<file path="config.mk">
export PLATFORM = asap7
export DESIGN_NAME = nap_read_arbiter
export DESIGN_NICKNAME = d
export VERILOG_FILES = /design/src/rtl/nap_arb_pkg.sv /design/src/rtl/rr_arbiter.sv /design/src/rtl/nap_read_arbiter.sv
export SDC_FILE = /design/constraint.sdc
export NUM_CORES = 1
export LEC_CHECK = 0
export BUFFER_PORTS_ARGS = -buffer_cell BUFx2_ASAP7_75t_R
export CAP_MARGIN = 20
export CELL_PAD_IN_SITES_DETAIL_PLACEMENT = 0
export CELL_PAD_IN_SITES_GLOBAL_PLACEMENT = 1
export CORE_AREA = 0.5 0.5 29.3 29.5
export CORNER = WC
export DETAILED_ROUTE_END_ITERATION = 16
export DIE_AREA = 0 0 29.8 30
export PLACE_DENSITY = 0.52
export SYNTH_ARGS = -nofsm -noshare
export SYNTH_HDL_FRONTEND = slang
export SYNTH_SLANG_ARGS = --single-unit
</file>
<file path="constraint.sdc">
# times in ps, capacitances in fF
create_clock -name i_clk -period 570 [get_ports i_clk]
set_clock_uncertainty 20 [all_clocks]
set_input_delay 85.5 -clock i_clk [delete_from_list [all_inputs] [get_ports i_clk]]
set_output_delay 85.5 -clock i_clk [all_outputs]
set_load 2 [all_outputs]
</file>
<file path="src/rtl/nap_arb_pkg.sv">
// nap_arb_pkg: AXI encodings and the AR record shared by the NAP arbiters
package nap_arb_pkg;
  localparam logic [1:0] AXI_BURST_INCR = 2'b01;
  localparam logic [1:0] AXI_RESP_OKAY = 2'b00;
  localparam logic [1:0] AXI_RESP_EXOKAY = 2'b01;
  localparam logic [1:0] AXI_RESP_SLVERR = 2'b10;
  localparam logic [1:0] AXI_RESP_DECERR = 2'b11;
  localparam int AR_ADDR_MAX = 64;
  localparam int AR_ID_MAX = 16;
  typedef struct packed {
    logic [AR_ADDR_MAX-1:0] addr;
    logic [7:0] len;
    logic [2:0] size;
    logic [AR_ID_MAX-1:0] id;
  } ar_t;
endpackage

</file>
<file path="src/rtl/rr_arbiter.sv">
// rr_arbiter: round-robin arbiter, priority starts at ptr and moves past the winner on advance
module rr_arbiter #(
  parameter int N = 4,
  parameter int IW = $clog2(N)
) (
  input  logic          clk,
  input  logic          rst,
  input  logic [N-1:0]  req,
  input  logic          advance,
  output logic [N-1:0]  grant,
  output logic [IW-1:0] idx
);
  logic [IW-1:0] ptr;
  logic found;
  always_comb begin
    idx = '0;
    found = 1'b0;
    for (int i = 0; i < N; i++)
      if (!found && req[(int'(ptr) + i) % N]) begin
        found = 1'b1;
        idx = IW'((int'(ptr) + i) % N);
      end
    grant = found ? N'(1) << idx : '0;
  end
  always_ff @(posedge clk)
    if (rst) ptr <= '0;
    else if (advance && found) ptr <= idx == IW'(N - 1) ? '0 : idx + 1'b1;
endmodule

</file>
<file path="src/rtl/nap_read_arbiter.sv">
// nap_read_arbiter: shares one NAP AR/R channel pair between NUM_REQ requesters via RID tagging
module nap_read_arbiter
  import nap_arb_pkg::*;
#(
  parameter int NUM_REQ = 4,
  parameter int ADDR_WIDTH = 42,
  parameter int DATA_WIDTH = 256,
  parameter int ID_WIDTH = 8,
  parameter int TAG_WIDTH = $clog2(NUM_REQ),
  parameter int MAX_OUTST = 8
) (
  input  logic                                   i_clk,
  input  logic                                   i_reset,
  input  logic [NUM_REQ-1:0]                     i_req_arvalid,
  output logic [NUM_REQ-1:0]                     o_req_arready,
  input  logic [NUM_REQ*ADDR_WIDTH-1:0]          i_req_araddr,
  input  logic [NUM_REQ*8-1:0]                   i_req_arlen,
  input  logic [NUM_REQ*3-1:0]                   i_req_arsize,
  input  logic [NUM_REQ*(ID_WIDTH-TAG_WIDTH)-1:0] i_req_arid,
  output logic [NUM_REQ-1:0]                     o_req_rvalid,
  input  logic [NUM_REQ-1:0]                     i_req_rready,
  output logic [DATA_WIDTH-1:0]                  o_req_rdata,
  output logic [1:0]                             o_req_rresp,
  output logic                                   o_req_rlast,
  output logic [ID_WIDTH-TAG_WIDTH-1:0]          o_req_rid,
  output logic                                   nap_arvalid,
  input  logic                                   nap_arready,
  output logic [ADDR_WIDTH-1:0]                  nap_araddr,
  output logic [7:0]                             nap_arlen,
  output logic [2:0]                             nap_arsize,
  output logic [1:0]                             nap_arburst,
  output logic [ID_WIDTH-1:0]                    nap_arid,
  output logic [3:0]                             nap_arqos,
  output logic                                   nap_arlock,
  input  logic                                   nap_rvalid,
  output logic                                   nap_rready,
  input  logic [DATA_WIDTH-1:0]                  nap_rdata,
  input  logic [1:0]                             nap_rresp,
  input  logic [ID_WIDTH-1:0]                    nap_rid,
  input  logic                                   nap_rlast,
  output logic [NUM_REQ*4-1:0]                   o_outstanding,
  output logic                                   o_tag_error
);
  localparam int LW = ID_WIDTH - TAG_WIDTH;
  logic [3:0] cnt [NUM_REQ];
  logic [NUM_REQ-1:0] elig, grant;
  logic [TAG_WIDTH-1:0] win, tag;
  logic can_accept, accept, tag_ok, r_last_hs;
  ar_t ar_d, ar_q;
  logic unused_ar;
  always_comb
    for (int k = 0; k < NUM_REQ; k++) elig[k] = i_req_arvalid[k] && int'(cnt[k]) < MAX_OUTST;
  assign can_accept = !i_reset && (!nap_arvalid || nap_arready);
  rr_arbiter #(.N(NUM_REQ), .IW(TAG_WIDTH)) u_rr (
    .clk(i_clk), .rst(i_reset), .req(elig), .advance(can_accept), .grant(grant), .idx(win)
  );
  assign o_req_arready = can_accept ? grant : '0;
  assign accept = |o_req_arready;
  always_comb begin
    ar_d = '0;
    ar_d.addr[ADDR_WIDTH-1:0] = i_req_araddr[win*ADDR_WIDTH +: ADDR_WIDTH];
    ar_d.len = i_req_arlen[win*8 +: 8];
    ar_d.size = i_req_arsize[win*3 +: 3];
    ar_d.id[ID_WIDTH-1:0] = {win, i_req_arid[win*LW +: LW]};
  end
  always_ff @(posedge i_clk)
    if (i_reset) nap_arvalid <= 1'b0;
    else if (accept) nap_arvalid <= 1'b1;
    else if (nap_arready) nap_arvalid <= 1'b0;
  always_ff @(posedge i_clk)
    if (accept) ar_q <= ar_d;
  assign nap_araddr = ar_q.addr[ADDR_WIDTH-1:0];
  assign nap_arlen = ar_q.len;
  assign nap_arsize = ar_q.size;
  assign nap_arid = ar_q.id[ID_WIDTH-1:0];
  assign nap_arburst = AXI_BURST_INCR;
  assign nap_arqos = 4'd0;
  assign nap_arlock = 1'b0;
  assign unused_ar = ^ar_q;
  // Beats carrying an unknown tag are swallowed so the NAP never stalls on them
  assign tag = nap_rid[ID_WIDTH-1 -: TAG_WIDTH];
  assign tag_ok = int'(tag) < NUM_REQ;
  assign o_req_rvalid = nap_rvalid && tag_ok ? NUM_REQ'(1) << tag : '0;
  assign nap_rready = tag_ok ? i_req_rready[tag] : 1'b1;
  assign o_req_rdata = nap_rdata;
  assign o_req_rresp = nap_rresp;
  assign o_req_rlast = nap_rlast;
  assign o_req_rid = nap_rid[LW-1:0];
  assign r_last_hs = nap_rvalid && nap_rready && nap_rlast && tag_ok;
  always_ff @(posedge i_clk)
    if (i_reset) o_tag_error <= 1'b0;
    else if (nap_rvalid && !tag_ok) o_tag_error <= 1'b1;
  always_ff @(posedge i_clk)
    for (int k = 0; k < NUM_REQ; k++)
      if (i_reset) cnt[k] <= '0;
      else cnt[k] <= cnt[k] + {3'b0, o_req_arready[k]} - {3'b0, r_last_hs && int'(tag) == k};
  for (genvar g = 0; g < NUM_REQ; g++) begin : g_out
    assign o_outstanding[g*4 +: 4] = cnt[g];
  end
endmodule

</file>
<file path="asap7_excerpts/config.mk">
# From asap7/config.mk (excerpt)
# A value set with ?= is a default, which the design's own settings replace.
export DONT_USE_CELLS          = *x1p*_ASAP7* *xp*_ASAP7*
export DONT_USE_CELLS          += SDF* ICG*
export IO_PLACER_H             ?= M4
export IO_PLACER_V             ?= M5
export PLACE_DENSITY ?= 0.60
export MIN_ROUTING_LAYER       ?= M2
export MIN_CLK_ROUTING_LAYER   ?= M4
export MAX_ROUTING_LAYER       ?= M7
</file>
<file path="asap7_excerpts/tech.lef">
# From asap7/lef/asap7_tech_1x_201209.lef (excerpt)
LAYER M1
  TYPE ROUTING ;
  DIRECTION VERTICAL ;
  PITCH 0.036 ;
  WIDTH 0.018 ;
END M1
LAYER M2
  TYPE ROUTING ;
  DIRECTION HORIZONTAL ;
  WIDTH 0.018 ;
  PITCH 0.045 0.036 ;
END M2
LAYER M3
  TYPE ROUTING ;
  DIRECTION VERTICAL ;
  PITCH 0.036 ;
  WIDTH 0.018 ;
END M3
LAYER M4
  TYPE ROUTING ;
  DIRECTION HORIZONTAL ;
  PITCH 0.048 ;
  WIDTH 0.024 ;
END M4
LAYER M5
  TYPE ROUTING ;
  DIRECTION VERTICAL ;
  PITCH 0.048 ;
  WIDTH 0.024 ;
END M5
LAYER M6
  TYPE ROUTING ;
  DIRECTION HORIZONTAL ;
  PITCH 0.064 ;
  WIDTH 0.032 ;
END M6
LAYER M7
  TYPE ROUTING ;
  DIRECTION VERTICAL ;
  PITCH 0.064 ;
  WIDTH 0.032 ;
  TYPE ROUTING ;
  DIRECTION VERTICAL ;
END M7
# From asap7/lef/asap7sc7p5t_28_R_1x_220121a.lef (excerpt)
SITE asap7sc7p5t
  CLASS CORE ;
  SIZE 0.054 BY 0.270 ;
END asap7sc7p5t
</file>
<file path="asap7_excerpts/setRC.tcl">
# From asap7/setRC.tcl (excerpt)
# kohm/um and fF/um, for estimates until the routed wires are extracted.
set_layer_rc -layer M2 -resistance 4.62311E-02 -capacitance 1.84542E-01
set_layer_rc -layer M3 -resistance 3.63251E-02 -capacitance 1.53955E-01
set_layer_rc -layer M4 -resistance 2.03083E-02 -capacitance 1.89434E-01
set_layer_rc -layer M5 -resistance 1.93005E-02 -capacitance 1.71593E-01
set_layer_rc -layer M6 -resistance 1.18619E-02 -capacitance 1.76146E-01
set_layer_rc -layer M7 -resistance 1.25311E-02 -capacitance 1.47030E-01
set_wire_rc -signal -resistance 3.23151E-02 -capacitance 1.73323E-01
set_wire_rc -clock -resistance 5.13971E-02 -capacitance 1.44549E-01
</file>
<file path="asap7_excerpts/cells.lib">
/* Excerpt of the cell library that the flow read, with its values unchanged. It holds, for a
   selection of cell families, the type with the most total area after synthesis (run 1). Some cells
   of the worst setup path after layout (run 1) are included. Delay tables are given for some arcs
   of that path, cut to the rows and columns near its slews and loads. Of an arc's conditions, only
   those that set its delay on the path are kept. All files have the units and conditions of the
   first. Everything else is left out. */
/* asap7/lib/NLDM/asap7sc7p5t_AO_RVT_SS_nldm_211120.lib.gz */
library (asap7sc7p5t_AO_RVT_SS_nldm_211120) {
  delay_model : table_lookup;
  capacitive_load_unit (1,ff);
  leakage_power_unit : "1pW";
  time_unit : "1ps";
  voltage_unit : "1V";
  nom_temperature : 100;
  nom_voltage : 0.63;
  operating_conditions (PVT_0P63V_100C) {
    process : 1;
    temperature : 100;
    voltage : 0.63;
  }
  lu_table_template (delay_template_7x7_x1) {
    variable_1 : input_net_transition;
    variable_2 : total_output_net_capacitance;
  }
  cell (AO21x1_ASAP7_75t_R) {
    area : 0.08748;
    leakage_power () {
      value : 1595.57;
    }
    pin (Y) {
      direction : output;
      function : "(A1 * A2) + (B)";
    }
    pin (A1) {
      direction : input;
      capacitance : 0.514506;
    }
    pin (A2) {
      direction : input;
      capacitance : 0.528252;
    }
    pin (B) {
      direction : input;
      capacitance : 0.529141;
    }
  }
  cell (AO31x2_ASAP7_75t_R) {
    area : 0.23328;
    pin (Y) {
      direction : output;
      function : "(A1 * A2 * A3) + (B)";
      timing () {
        related_pin : "A2";
        timing_sense : positive_unate;
        timing_type : combinational;
        cell_fall (delay_template_7x7_x1) {
          index_1 ("10, 20");
          index_2 ("1.44, 2.88, 5.76");
          values ( \
            "29.7853, 34.4068, 42.2771", \
            "32.2904, 36.9, 44.7823" \
          );
        }
      }
    }
    pin (A1) {
      direction : input;
      capacitance : 1.02485;
    }
    pin (A2) {
      direction : input;
      capacitance : 0.952211;
    }
    pin (A3) {
      direction : input;
      capacitance : 0.942882;
    }
    pin (B) {
      direction : input;
      capacitance : 0.85922;
    }
  }
}
/* asap7/lib/NLDM/asap7sc7p5t_INVBUF_RVT_SS_nldm_220122.lib.gz */
library (asap7sc7p5t_INVBUF_RVT_SS_nldm_211120) {
  lu_table_template (delay_template_7x7_x1) {
    variable_1 : input_net_transition;
    variable_2 : total_output_net_capacitance;
  }
  cell (BUFx2_ASAP7_75t_R) {
    area : 0.0729;
    leakage_power () {
      value : 1885.9;
    }
    pin (Y) {
      direction : output;
      function : "A";
    }
    pin (A) {
      direction : input;
      capacitance : 0.5065;
    }
  }
  cell (BUFx3_ASAP7_75t_R) {
    area : 0.08748;
    pin (Y) {
      direction : output;
      function : "A";
      timing () {
        related_pin : "A";
        timing_sense : positive_unate;
        timing_type : combinational;
        cell_fall (delay_template_7x7_x1) {
          index_1 ("40, 80");
          index_2 ("1.44, 2.88");
          values ( \
            "37.0392, 40.4033", \
            "47.6339, 51.3206" \
          );
        }
      }
    }
    pin (A) {
      direction : input;
      capacitance : 0.587707;
    }
  }
  cell (INVx1_ASAP7_75t_R) {
    area : 0.04374;
    leakage_power () {
      value : 707.158;
    }
    pin (Y) {
      direction : output;
      function : "!A";
    }
    pin (A) {
      direction : input;
      capacitance : 0.578766;
    }
  }
}
/* asap7/lib/NLDM/asap7sc7p5t_SEQ_RVT_SS_nldm_220123.lib */
library (asap7sc7p5t_SEQ_RVT_SS_nldm_220123) {
  lu_table_template (delay_template_7x7) {
    variable_1 : input_net_transition;
    variable_2 : total_output_net_capacitance;
  }
  cell (DFFHQNx1_ASAP7_75t_R) {
    area : 0.2916;
    leakage_power () {
      value : 3148.24;
    }
    pin (QN) {
      direction : output;
      function : "IQN";
      timing () {
        related_pin : "CLK";
        timing_sense : non_unate;
        timing_type : rising_edge;
        cell_fall (delay_template_7x7) {
          index_1 ("20, 40, 80");
          index_2 ("1.44, 2.88, 5.76");
          values ( \
            "82.6789, 95.7604, 114.813", \
            "89.5065, 102.591, 121.647", \
            "100.137, 113.216, 132.27" \
          );
        }
      }
    }
    pin (CLK) {
      direction : input;
      capacitance : 0.446638;
    }
    pin (D) {
      direction : input;
      capacitance : 0.524726;
    }
    ff (IQN,IQNN) {
      clocked_on : "CLK";
      next_state : "!D";
    }
  }
}
/* asap7/lib/NLDM/asap7sc7p5t_SIMPLE_RVT_SS_nldm_211120.lib.gz */
library (asap7sc7p5t_SIMPLE_RVT_SS_nldm_211120) {
  lu_table_template (delay_template_7x7_x1) {
    variable_1 : input_net_transition;
    variable_2 : total_output_net_capacitance;
  }
  cell (AND2x2_ASAP7_75t_R) {
    area : 0.08748;
    leakage_power () {
      value : 2258.46;
    }
    pin (Y) {
      direction : output;
      function : "(A * B)";
    }
    pin (A) {
      direction : input;
      capacitance : 0.447496;
    }
    pin (B) {
      direction : input;
      capacitance : 0.490388;
    }
  }
  cell (FAx1_ASAP7_75t_R) {
    area : 0.20412;
    pin (CON) {
      direction : output;
      function : "(!A * !B) + (!A * !CI) + (!B * !CI)";
      timing () {
        related_pin : "A";
        timing_sense : negative_unate;
        timing_type : combinational;
        when : "(B * !CI)";
        cell_rise (delay_template_7x7_x1) {
          index_1 ("20, 40");
          index_2 ("0.72, 1.44");
          values ( \
            "33.7142, 43.0608", \
            "39.079, 48.4331" \
          );
        }
      }
    }
    pin (SN) {
      direction : output;
      function : "(A * B * !CI) + (A * !B * CI) + (!A * B * CI) + (!A * !B * !CI)";
    }
    pin (A) {
      direction : input;
      capacitance : 1.68142;
    }
    pin (B) {
      direction : input;
      capacitance : 1.83977;
    }
    pin (CI) {
      direction : input;
      capacitance : 1.3961;
    }
  }
  cell (OR3x1_ASAP7_75t_R) {
    area : 0.08748;
    pin (Y) {
      direction : output;
      function : "(A) + (B) + (C)";
      timing () {
        related_pin : "B";
        timing_sense : positive_unate;
        timing_type : combinational;
        cell_fall (delay_template_7x7_x1) {
          index_1 ("5, 10, 20");
          index_2 ("1.44, 2.88, 5.76");
          values ( \
            "47.9222, 56.9502, 72.4398", \
            "49.032, 58.0555, 73.559", \
            "51.1394, 60.1678, 75.676" \
          );
        }
      }
    }
    pin (A) {
      direction : input;
      capacitance : 0.549179;
    }
    pin (B) {
      direction : input;
      capacitance : 0.510903;
    }
    pin (C) {
      direction : input;
      capacitance : 0.511424;
    }
  }
}
</file>
# == Use of the excerpt's cells after synthesis (run 1) ==
# synth_cells_by_type
cell_type,count,area_um2
DFFHQNx1,80,23.328
BUFx2,315,22.964
AND2x2,103,9.010
AO21x1,80,6.998
INVx1,88,3.849
FAx1,4,0.816
OR3x1,9,0.787
BUFx3,8,0.700
AO31x2,1,0.233
types not in the excerpt (33),254,31.434
total,942,100.121

# == Cell delays on the worst setup path of the routed design (run 1) ==
# Extracted parasitics: loads include the wires, and delays are computed at the effective capacitance, not at the whole load.
# layout_launch
path_kind,register to register
launch_clk_at_ps,83.3
# layout_path_arcs
cell_type,pins,edges,input_wire_delay_ps,in_slew_ps,fanout,load_cap_fF,arc_delay_ps
DFFHQNx1,CLK->QN,rise->fall,0.0,28.0,4,4.55,109.2
AND2x4,A->Y,fall->fall,0.7,74.2,3,1.78,49.3
OR5x1,B->Y,fall->fall,0.1,14.5,3,2.24,78.2
BUFx3,A->Y,fall->fall,0.2,43.3,1,1.20,37.3
AO31x2,A2->Y,fall->fall,0.1,12.5,2,1.82,31.5
OR3x1,B->Y,fall->fall,0.4,16.6,1,1.81,52.7
FAx1,A->CON,fall->rise,0.1,30.2,1,0.98,39.8
XNOR2x2,A->Y,rise->fall,0.1,62.8,1,0.99,65.4
XNOR2x2,B->Y,fall->rise,0.1,16.8,1,0.51,42.4
AND2x2,B->Y,rise->rise,0.0,13.5,1,0.69,27.8
# layout_path_end
arrival_ps,618.9
required_time_ps,613.5
path_slack_ps,-5.3

==> results of run 1 <==
## how the worst max path moves through the flow
stage	from	endpoint	slack, ps	cells after the start
after floorplan	cnt[0][7]	cnt[1][2]	-37	9
after global placement	nap_rid[7]	cnt[1][6]	-2	9
final	cnt[1][7]	cnt[0][6]	-5	9
after detailed placement	i_req_arvalid[3]	nap_araddr[13]	-2	8
after CTS	cnt[1][7]	o_req_arready[0]	-9	7
after global routing	cnt[1][7]	o_req_arready[0]	-24	7
## timing repair
action                                  CTS  global route
cloned                                    4             1
endpoints found under the setup margin    5            40
setup buffers                            31             5
resized for setup                        31            28
pin swaps                                13            16
## stage by stage
step | area [µm²] | util (%) | worst slack, ps
CTS | 119 | 14.3 | -8.51
finish | 120 | 14.4 | -5.34
floorplan | 101 | - | -36.6
global placement | 112 | 13.5 | -2.20
global route | 120 | 14.4 | -24.2
detailed placement | 112 | 13.5 | -2.13
## cells by family after synthesis
logic type      Yosys count
buf+inv                 421
compound gates          227
simple gates            188
flops                    80
xor+xnor                 20
fa+ha+maj                 4
other cells               2
## registers in the layout, indices dropped and copies added, names as in the netlist
signal and count:
cnt 16, nap_araddr 42, nap_arvalid 1, nap_arsize 3
nap_arlen 8, nap_arid 8, u_rr.ptr 2
## cell usage after synthesis
| cell | instances | area (µm²) |
|---|---|---|
| NAND2x1 | 6 | 0.525 |
| TIELOx1 | 1 | 0.0437 |
| AOI211x1 | 1 | 0.175 |
| OR2x2 | 2 | 0.175 |
| AO21x1 | 80 | 7.00 |
| XOR2x2 | 1 | 0.160 |
| AND2x4 | 3 | 0.437 |
| OA21x2 | 16 | 1.63 |
| NOR2x1 | 7 | 0.612 |
| AND3x1 | 8 | 0.700 |
| XNOR2x2 | 18 | 2.89 |
| AND4x1 | 37 | 3.78 |
| AO222x2 | 14 | 2.45 |
| AOI21x1 | 5 | 0.583 |
| BUFx6f | 6 | 0.875 |
| AOI22x1 | 2 | 0.292 |
| OA33x2 | 14 | 2.04 |
| AO22x1 | 31 | 4.07 |
| OR3x1 | 9 | 0.787 |
| AND5x1 | 7 | 0.816 |
| TIEHIx1 | 1 | 0.0437 |
| NAND3x1 | 1 | 0.160 |
| OA31x2 | 4 | 0.875 |
| INVx1 | 88 | 3.85 |
| AO31x2 | 1 | 0.233 |
| BUFx2 | 315 | 23.0 |
| OAI21x1 | 7 | 0.816 |
| AO32x1 | 31 | 3.62 |
| AND2x2 | 103 | 9.01 |
| AO21x2 | 14 | 1.43 |
| OR5x1 | 1 | 0.117 |
| AO221x1 | 2 | 0.292 |
| DFFHQNx1 | 80 | 23.3 |
| NOR2x2 | 2 | 0.292 |
| BUFx4f | 3 | 0.350 |
| BUFx3 | 8 | 0.700 |
| OA211x2 | 3 | 0.350 |
| INVx2 | 1 | 0.0583 |
| FAx1 | 4 | 0.816 |
| AOI221x1 | 2 | 0.408 |
| XNOR2x1 | 1 | 0.175 |
| OR4x1 | 2 | 0.204 |
## power by group through the flow
stage	combinational (mW)	sequential (mW)	clock, mW
4_1_cts	0.389	0.218	0.135
5_1_grt	0.410	0.220	0.138
2_1_floorplan	0.294	0.222	0
6_report	0.388	0.218	0.128
3_5_place_dp	0.363	0.223	0
3_3_place_gp	0.363	0.224	0
## per-layer routing
layer  share of wire, %  track usage [%]  vias up
M7                 0.85            0.405        -
M6                  3.6             2.04       14
M5                  8.2             2.42      212
M4                   10             2.37      506
M3                   41             9.41      690
M2                   36             10.7     4343
M1                    -                -     3136
## layout by cell type, fill, tap and decap left out, types with 7 or more instances in the layout
cell type  netlist  final
OA21x2          16     16
AND4x1          37     36
TIELOx1          1      7
AND3x1           8      7
AO22x1          31     29
AND2x2         103    100
AND5x1           7      7
BUFx3            8     23
BUFx6f           6     18
BUFx2          315    367
OR3x1            9      9
AO222x2         14     14
AO32x1          31     31
DFFHQNx1        80     80
BUFx8            0     10
NOR2x1           7      7
INVx1           88     88
XNOR2x2         18     18
AO21x1          80     80
AO21x2          14     14
OAI21x1          7      7
OA33x2          14     14
## worst max-delay path, cell delays in order, from the launching register on
cell,delay (ps)
DFFHQNx1,109
AND2x4,49
OR5x1,78
BUFx3,37
AO31x2,32
OR3x1,53
FAx1,40
XNOR2x2,65
XNOR2x2,42
AND2x2,28
## area by class of cell
type                            count  area [µm²]
Clock buffer                       13        2.62
Clock inverter                      2       0.175
Fill cell                        3395         710
Inverter                           89        3.91
Sequential cell                    80        23.3
Tie cell                            8       0.350
Multi-Input combinational cell    439        48.3
Tap cell                          268        7.81
Timing Repair Buffer              418        33.0
==> results.tsv, run 1 <==
stage	metric	value	unit
yosys	synth_xor_area_share	3.22	%
cells_and_area	drive_gt1_share	60.5	%
drt	wl_m4	428	µm
pwr	combinationalPowerShare	52.8	%
sta	worst_pin_slew	201	ps
pwr	p_total	0.735	mW
run	maxCapViolCount	0	
pwr	leakagePower	1480	nW
yosys	syn_inst	942	
clock_tree	cts_tree	done	
clock_tree	cts_buffers	9	
die	chipWidth	29.8	µm
pwr	p_per_area	6150	mW/mm²
global_routing	grtUsageTotal	5.33	%
yosys	synthAdderAreaFrac	0.815	%
outcome	status	finished, violations left	
drt	viasPerCell	6.76	
place	dp.cells	1265	
drt	drc	0	
yosys	synth_area	100	µm²
yosys	ys_warn_count	1	
sta	hold_violations	0	
pwr	clockPowerShare	17.5	%
pwr	p_switching	0.249	mW
yosys	syn_area_per_cell	0.106	µm²
sta	period_minus_slack	575	ps
global_routing	grt_pass1_vias	8560	
clock_tree	cts_num_sinks	80	
clock_tree	cts_hold_buf	0	
cells_and_area	final_cells	1317	
sta	rsz0062_at_grt	true	
drt	drt_wl_total	4130	µm
critical_path	cp-start-kind	flip-flop	
sta	holdWs	34.3	ps
place	place_hpwl	3040	µm
die	core.rowCount	107	
die	die_area	894	µm²
drt	dr.pass1.iters	3	
pwr	switching_share	34.0	%
min_path	min_from	nap_arready	
clock_tree	path_clk_slew	28	ps
clock_tree	clk_latency	84	ps
yosys	synth.distinct_cells	42	
sta	fin_setup_tns	-5.77	ps
critical_path	regToRegStartpoint	cnt[1][7]	
sta	fin_crit_sh	101	%
sta	fmax	1740	MHz
die	die_h	30	µm
critical_path	crit_type	flip-flop to flip-flop	
critical_path	reg2reg_slack	-5	ps
critical_path	cp_data_arrival_time	619	ps
place	io_buffers	338	
yosys	synth_comb_area_leader	buffers and inverters	
global_routing	gr-total-overflow	0	
global_routing	grt_first_pass_wirelength	5540	µm
yosys	yosysSeqAreaShare	23.3	%
sta	drv_slew	0	
critical_path	worstPathMaxFanout	4	
die	start_util	12.1	%
critical_path	rr_endpoint	cnt[0][6]	
yosys	ys_seq_elements	80	
clock_tree	htree_num_levels	3	
drt	wl_m2	1500	µm
drt	wl_m3	1680	µm
die	ios	875	
sta	max_slew_margin	37.3	%
critical_path	end_kind	flip-flop	
global_routing	grt_max_degree	50	
cells_and_area	n_antenna_cell	0	
drt	wl_per_cell	3.13	µm
drt	antenna_left	0	
pwr	pwr-share-seq	29.7	%
min_path	hold_depth	3	
yosys	yosys.area_share.simple	17.6	%
cells_and_area	synthToLayoutAreaGrowth	19.4	%
drt	drt_iter0_markers	139	
cells_and_area	finish.net_count	1564	
pwr	p_int	0.484	mW
clock_tree	cts_root_buf	BUFx8	
drt	num_vias	8901	
critical_path	required	614	ps
sta	finalWorstSetupSlack	-5.34	ps
critical_path	reg2reg_depth	9	
sta	setup_violations	2	
pwr	ir_drop	1.13	mV
min_path	hold_end	nap_arvalid	
die	coreArea	830	µm²
yosys	synth-compound-area-share	26.2	%
place	gp_congestion	0.564	
min_path	hp-class	input pin to flip-flop	
clock_tree	cts_buffer_depth	2	
outcome	violations	negative setup slack	
(Power assumes the default switching activity.)
==> run 2: changes to the inputs <==
--- a/config.mk
+++ b/config.mk
@@ -9,11 +9,13 @@
 export CAP_MARGIN = 20
 export CELL_PAD_IN_SITES_DETAIL_PLACEMENT = 0
 export CELL_PAD_IN_SITES_GLOBAL_PLACEMENT = 1
-export CORE_AREA = 0.5 0.5 29.3 29.5
+export CORE_AREA = 0.5 0.5 29.2 29.4
 export CORNER = WC
 export DETAILED_ROUTE_END_ITERATION = 16
-export DIE_AREA = 0 0 29.8 30
-export PLACE_DENSITY = 0.52
+export DIE_AREA = 0 0 29.7 29.9
+export PLACE_DENSITY = 0.54
 export SYNTH_ARGS = -nofsm -noshare
 export SYNTH_HDL_FRONTEND = slang
+export SYNTH_HIERARCHICAL = 1
+export SYNTH_MINIMUM_KEEP_SIZE = 0
 export SYNTH_SLANG_ARGS = --single-unit
==> constraint.sdc (replaced) <==
# times in ps, capacitances in fF
create_clock -name i_clk -period 460 [get_ports i_clk]
set_clock_uncertainty 20 [all_clocks]
set_input_delay 69 -clock i_clk [delete_from_list [all_inputs] [get_ports i_clk]]
set_output_delay 69 -clock i_clk [all_outputs]
set_load 2 [all_outputs]
==> run 2 against run 1 <==
Against the previous run:
- the flow still finishes with violations (negative setup slack)
- setup slack worse by 130 ps
- sequential power is 41% higher
- combinational power is 31% higher
- global-route usage is 0.81 points lower
- via count is 2.8% higher
- critical endpoint is now cnt[3][2]
- synthesized cell count is 20% higher
- register-to-register slack worse by 130 ps
- power is 32% higher
==> results.tsv, run 2 <==
stage	metric	value	unit	change
sta	fmax	1680	MHz	-3.6%
yosys	async_reset_ff_share	0	%	unchanged
clock_tree	cts_num_sinks	80		unchanged
sta	fin_crit_sh	130	%	+29 points
drt	viasPerCell	5.99		-11%
pwr	ir_drop	1.51	mV	+34%
yosys	ys_top_cells_by_area	DFFHQNx1 (21%), BUFx2 (20%), OA211x2 (10%), INVx1 (8.4%), NAND2x1 (8.0%)		
critical_path	reg2reg_depth	14		+5
yosys	yosysSeqAreaShare	21.1	%	-2.2 points
drt	num_vias	9148		+2.8%
cells_and_area	largest_reg_flops	42		unchanged
critical_path	crit_path_end	cnt[3][2]		
yosys	yosysMostFrequentCell	BUFx2		
yosys	syn_area_per_cell	0.0976	µm²	-8.2%
yosys	synth.distinct_cells	43		+2.4%
yosys	synth_area	110	µm²	+10%
sta	drv_slew	0		unchanged
drt	dr.pass1.iters	3		unchanged
global_routing	gr-total-overflow	0		unchanged
global_routing	grt_max_degree	46		-8.0%
place	place_hpwl	2740	µm	-9.9%
die	core.rowCount	106		-0.93%
sta	worst_pin_slew	102	ps	-98.2 ps
place	dp.cells	1494		+18%
yosys	synth.top_cell.area_share	21.1	%	-2.2 points
pwr	leakagePower	1690	nW	+14%
place	io_buffers	338		unchanged
clock_tree	cts_tree	done		
die	start_util	13.5	%	+1.4 points
cells_and_area	synthToLayoutAreaGrowth	22.1	%	
yosys	yosys.area.top_type	DFFHQNx1		
pwr	p_total	0.969	mW	+32%
die	die_h	29.9	µm	-0.33%
sta	rsz0062_at_grt	true		
global_routing	grt_pass1_vias	8839		+3.3%
sta	max_slew_margin	68.0	%	+31 points
outcome	status	finished, violations left		
drt	wl_per_cell	2.26	µm	-28%
clock_tree	path_clk_slew	28	ps	about the same
cells_and_area	layout.area.seq	23.3	µm²	unchanged
cells_and_area	n_antenna_cell	0		unchanged
clock_tree	cts_root_buf	BUFx8		
critical_path	reg2reg_slack	-137	ps	-131 ps
outcome	violations	negative setup slack		
cells_and_area	n_fill_cell	3498		+3.0%
yosys	synth-main-ff-cell	DFFHQNx1		
yosys	synth_common_cells	BUFx2 (305), INVx1 (211), NAND2x1 (101)		
yosys	ys_seq_elements	80		unchanged
drt	drt_wl_total	3450	µm	-16%
cells_and_area	final_core_utilization	16.4	%	+2.0 points
drt	drt_iter0_markers	126		-9.4%
yosys	syn_inst	1131		+20%
cells_and_area	finish.net_count	1776		+14%
critical_path	end_kind	flip-flop		
critical_path	startpoint	cnt[1][3]		
sta	hold_violations	0		unchanged
critical_path	regToRegStartpoint	cnt[1][3]		
clock_tree	htree_num_levels	3		unchanged
cells_and_area	final_common_cell	BUFx2		
cells_and_area	drive_gt1_share	56.5	%	-4.0 points
drt	drc	0		unchanged
die	chipWidth	29.7	µm	-0.34%
critical_path	cp-start-kind	flip-flop		
drt	antenna_left	0		unchanged
clock_tree	clk_latency	82	ps	about the same
critical_path	crit_type	flip-flop to flip-flop		
die	die_area	888	µm²	-0.67%
critical_path	worstPathMaxFanout	4		unchanged
min_path	hp-class	input pin to flip-flop		
global_routing	grt_first_pass_wirelength	4930	µm	-11%
die	ios	875		unchanged
global_routing	grtUsageTotal	4.52	%	-0.81 points
sta	holdWs	24.6	ps	-9.65 ps
die	coreArea	819	µm²	-1.3%
pwr	p_per_area	7190	mW/mm²	+17%
cells_and_area	final_cells	1528		+16%
cells_and_area	multiInputGateArea	53.2	µm²	+10%
sta	finalWorstSetupSlack	-137	ps	-131 ps
clock_tree	cts_buffers	9		unchanged
sta	setup_violations	80		+78
critical_path	cp_data_arrival_time	641	ps	+22 ps
critical_path	rr_endpoint	cnt[3][2]		
sta	fin_setup_tns	-8368	ps	-8363 ps
yosys	ys_warn_count	33		+32
cells_and_area	final_cell_mix	BUFx2 (378), INVx1 (204), NAND2x1 (99)		
place	gp_congestion	0.556		-1.5%
clock_tree	cts_buffer_depth	2		unchanged
sta	period_minus_slack	597	ps	+21.5 ps
run	maxCapViolCount	0		unchanged
critical_path	required	504	ps	-109 ps
run 2: changes by cell type after synthesis, moves of 36 or more:
cell     previous run  this run
INVx1              88       211
AND4x1             37         1
AND2x2            103        52
OA211x2             3        95
NAND2x1             6       101
OA21x2             16        60
run 2: critical path, cell delays in order, from the launching register on:
cell      delay (ps)
DFFHQNx1          86
AND2x4            38
INVx2             11
AO221x2           49
AO21x2            60
INVx8             16
AND2x4            29
INVx2              9
OR3x1             52
INVx2             21
NAND2x1           20
FAx1              35
XNOR2x2           63
XNOR2x2           42
AND2x2            28
run 2: repair_timing:
item	4_1_cts	5_1_grt
setup buffers	5	6
hold buffers	1	0
gates resized for setup	75	30
hold endpoints to repair	1	0
endpoints found under the setup margin	78	82
gates cloned	7	2
pin swaps	16	10
run 2: how the worst min path moves through the flow:
stage / from / end / slack, ps / cells past startpoint
finish: nap_arready / nap_arvalid / 25 / 3
CTS: nap_arready / nap_arvalid / 18 / 3
floorplan: i_reset / cnt[0][3] / 67 / 2
detailed placement: nap_arlen[5] / nap_arlen[5] / 81 / 2
global placement: nap_arsize[2] / nap_arsize[2] / 81 / 2
global route: nap_arready / nap_arvalid / 19 / 3
run 2: power by group:
part,leakage [nW],switching [mW],internal [mW]
Clock,50.8,0.0679,0.0844
Combinational,1400,0.234,0.274
Sequential,242,0.0333,0.273
Total,1690,0.335,0.632
run 2: cell type report:
type                            instances  share of cell area (%)
Multi-Input combinational cell        503                    39.5
Tie cell                                8                   0.260
Clock inverter                          3                   0.162
Tap cell                              266                    5.76
Inverter                              214                    7.14
Sequential cell                        80                    17.3
Clock buffer                           13                    1.82
Timing Repair Buffer                  441                    28.1
run 2: metrics by stage:
step           setup slack (ps)  instance area [µm²]
3_3_place_gp               -155                  126
6_report                   -137                  135
5_1_grt                    -155                  135
3_5_place_dp               -155                  126
2_1_floorplan              -170                  111
4_1_cts                    -138                  133
run 2: per-layer routing:
metal	part of all wire [%]	track usage [%]	wire length [µm]
M5	7.2	1.80	250
M3	38	7.52	1320
M2	38	9.60	1330
M7	0.029	0	1
M6	3.9	2.00	135
M4	12	2.35	414
run 2: logic make-up (layout without fill, tap and decap cells):
group	Yosys count	count (layout)	share of synthesized area [%]
buffers and inverters	546	671	31.8
AO/OA/AOI/OAI	262	262	25.6
XOR/XNOR	17	17	2.51
adder cells (fa/ha/maj)	4	4	0.740
AND/OR/NAND/NOR	220	220	18.2
other	2	8	0.0793
flip-flops	80	80	21.1
==> run 3: changes to the inputs <==
--- a/config.mk
+++ b/config.mk
@@ -5,15 +5,15 @@
 export SDC_FILE = /design/constraint.sdc
 export NUM_CORES = 1
 export LEC_CHECK = 0
-export BUFFER_PORTS_ARGS = -buffer_cell BUFx2_ASAP7_75t_R
 export CAP_MARGIN = 20
 export CELL_PAD_IN_SITES_DETAIL_PLACEMENT = 0
 export CELL_PAD_IN_SITES_GLOBAL_PLACEMENT = 1
-export CORE_AREA = 0.5 0.5 29.2 29.4
+export CORE_AREA = 0.5 0.5 29.7 29.9
 export CORNER = WC
 export DETAILED_ROUTE_END_ITERATION = 16
-export DIE_AREA = 0 0 29.7 29.9
-export PLACE_DENSITY = 0.54
+export DIE_AREA = 0 0 30.2 30.4
+export DONT_BUFFER_PORTS = 1
+export PLACE_DENSITY = 0.37
 export SYNTH_ARGS = -nofsm -noshare
 export SYNTH_HDL_FRONTEND = slang
 export SYNTH_HIERARCHICAL = 1
==> run 3 against run 2 <==
Against the previous run:
- critical path depth did not move
- via count fell by 16%
- sequential cell count did not move
- worst hold slack got worse by 5.5 ps
- fmax rose by 1.1%
- first-iteration DRC count rose by 36%
- clock power barely moved
- critical endpoint unchanged
- core utilization fell by 3.4 points
- count of clock-buffer cells in the layout fell by 1
- the run still ends with negative setup slack unresolved
==> results.tsv, run 3 (synthesis results as in run 2) <==
stage	metric	value	unit	change
die	coreArea	850	µm²	+3.8%
die	core.rowCount	108		+1.9%
die	die_h	30.4	µm	+1.7%
critical_path	cp-start-kind	flip-flop		
critical_path	crit_family	simple AND/OR/NAND/NOR gates		
sta	fmax	1690	MHz	+1.1%
critical_path	worstPathMaxFanout	4		unchanged
outcome	violations	negative setup slack		
drt	wl_m4	490	µm	+18%
die	start_util	13.0	%	-0.49 points
clock_tree	cts_tree	done		
drt	drt_iter0_markers	171		+36%
global_routing	gr-total-overflow	0		unchanged
die	ios	875		unchanged
sta	max_slew_margin	51.4	%	-17 points
cells_and_area	n_antenna_cell	0		unchanged
drt	antenna_left	0		unchanged
critical_path	required	504	ps	about the same
cells_and_area	multiInputGateArea	53.9	µm²	+1.4%
critical_path	path_depth	14		unchanged
critical_path	path_buf_inv	4		unchanged
clock_tree	cts_buffer_depth	2		unchanged
pwr	ir_drop	1.68	mV	+12%
cells_and_area	largest_reg_flops	42		unchanged
global_routing	grt_first_pass_wirelength	4780	µm	-3.0%
outcome	status	finished, violations left		
pwr	leakagePower	1360	nW	-20%
sta	worst_pin_slew	156	ps	+53.1 ps
drt	viasPerCell	6.44		+7.7%
critical_path	cpPeakStageDelay	85	ps	about the same
place	postPlaceCellArea	100	µm²	-20%
cells_and_area	layout.area.seq	23.3	µm²	unchanged
sta	fin_crit_sh	128	%	-1.4 points
cells_and_area	n_fill_cell	3448		-1.4%
clock_tree	cts_num_sinks	80		unchanged
cells_and_area	final_common_cell	INVx1		
drt	wl_m3	1380	µm	+4.5%
drt	wl_m2	1280	µm	-3.5%
sta	rsz0062_at_grt	true		
clock_tree	htree_num_levels	3		unchanged
min_path	hold_depth	4		+1
sta	finalWorstSetupSlack	-130	ps	+6.48 ps
clock_tree	cts_buffers	9		unchanged
cells_and_area	final_core_utilization	13.0	%	-3.4 points
drt	dr.pass1.iters	3		unchanged
sta	setup_violations	82		+2.5%
clock_tree	clk_latency	82	ps	about the same
sta	drv_slew	0		unchanged
critical_path	crit_type	flip-flop to flip-flop		
drt	drt_wl_total	3560	µm	+3.0%
place	place_hpwl	2770	µm	+1.1%
global_routing	grtUsageTotal	4.44	%	-0.081 points
critical_path	end_kind	flip-flop		
critical_path	cp_data_arrival_time	634	ps	-7 ps
sta	fin_setup_tns	-8251	ps	+118 ps
place	gp_congestion	0.539		-3.0%
critical_path	crit_chain	AND2x4 > INVx2 > AO221x2 > AO21x2 > INVx8 > AND2x4 > INVx2 > OR3x1 > INVx2 > NAND2x1 > FAx1 > XNOR2x2 > XNOR2x2 > AND2x2		
sta	period_minus_slack	590	ps	-6.48 ps
cells_and_area	finish.net_count	1432		-19%
die	chipWidth	30.2	µm	+1.7%
die	die_area	918	µm²	+3.4%
sta	hold_violations	0		unchanged
critical_path	slowest_stage	DFFHQNx1		
critical_path	reg2reg_depth	14		unchanged
place	io_buffers	0		-100%
global_routing	grt_max_degree	53		+15%
drt	drc	0		unchanged
critical_path	crit_top_cell	INVx2		
clock_tree	path_clk_slew	30	ps	+2 ps
global_routing	grt_pass1_vias	7488		-15%
cells_and_area	synthToLayoutAreaGrowth	0.515	%	
drt	num_vias	7663		-16%
cells_and_area	drive_gt1_share	41.8	%	-15 points
drt	wl_per_cell	2.99	µm	+32%
clock_tree	cts_root_buf	BUFx8		
cells_and_area	final_cell_mix	INVx1 (204), NAND2x1 (99), OA211x2 (95)		
pwr	p_per_area	8050	mW/mm²	+12%
min_path	hp-class	input pin to flip-flop		
cells_and_area	fin_area	111	µm²	-18%
run	maxCapViolCount	0		unchanged
place	post-place-ws	-132	ps	+23.6 ps
-- run 3: changes by cell type in the layout (fill, tap and decap cells not counted), moves of 4 or more --
cell,before,now
BUFx2,378,29
NOR2x1,24,9
NOR2x2,11,26
BUFx3,14,22
BUFx6f,21,17
-- run 3: path summary, 6_finish.rpt --
path                startpoint              to  slack [ps]
max                  cnt[1][3]       cnt[3][2]        -130
min          i_req_araddr[125]  nap_araddr[41]          19
max reg2reg          cnt[1][3]       cnt[3][2]        -130
min reg2reg     nap_araddr[31]  nap_araddr[31]          89
-- run 3: cell type report --
cell class | count | share of cell area (%)
clock inverter | 4 | 0.513
tie | 8 | 0.315
tap | 271 | 7.12
multi-input combinational | 503 | 48.6
timing repair buffer | 97 | 11.6
sequential | 80 | 21.0
inverter | 214 | 8.69
clock buffer | 12 | 2.10
-- run 3: worst min-delay path, cell delays in order --
cell	delay, ps
INVx1	6
OA211x2	36
OAI21x1	12
OA21x2	23
-- run 3: timing repair --
item                                   CTS  global route
resized for setup                       91            21
setup endpoints to repair               81            82
gates cloned                            10             0
pin swaps                               21            20
hold buffers                             3             0
setup buffers                           10             4
endpoints found under the hold margin   11             0
-- run 3: per-layer routing --
| metal | global-route usage [%] | part of all wire (%) | vias to the layer above |
|---|---|---|---|
| M7 | 0 | 0 | - |
| M3 | 7.69 | 39 | 549 |
| M6 | 1.67 | 3.4 | 6 |
| M5 | 1.79 | 7.8 | 192 |
| M1 | - | - | 2806 |
| M4 | 2.75 | 14 | 497 |
| M2 | 8.86 | 36 | 3613 |
-- run 3: through the flow --
stage               total power [mW]  std cells  hold WS, ps
finish                         0.893       1189         19.1
global route                   0.942       1189         9.53
CTS                            0.906       1186         11.7
detailed placement             0.695       1147         44.5
global placement               0.696       1147         43.7
floorplan                      0.686       1137         66.7
-- run 3: where the power goes --
group          leakage [nW]  total, mW  internal [mW]  switching, mW
sequential              242      0.311          0.273         0.0381
combinational          1060      0.427          0.212          0.214
clock                  51.5      0.155         0.0831         0.0718
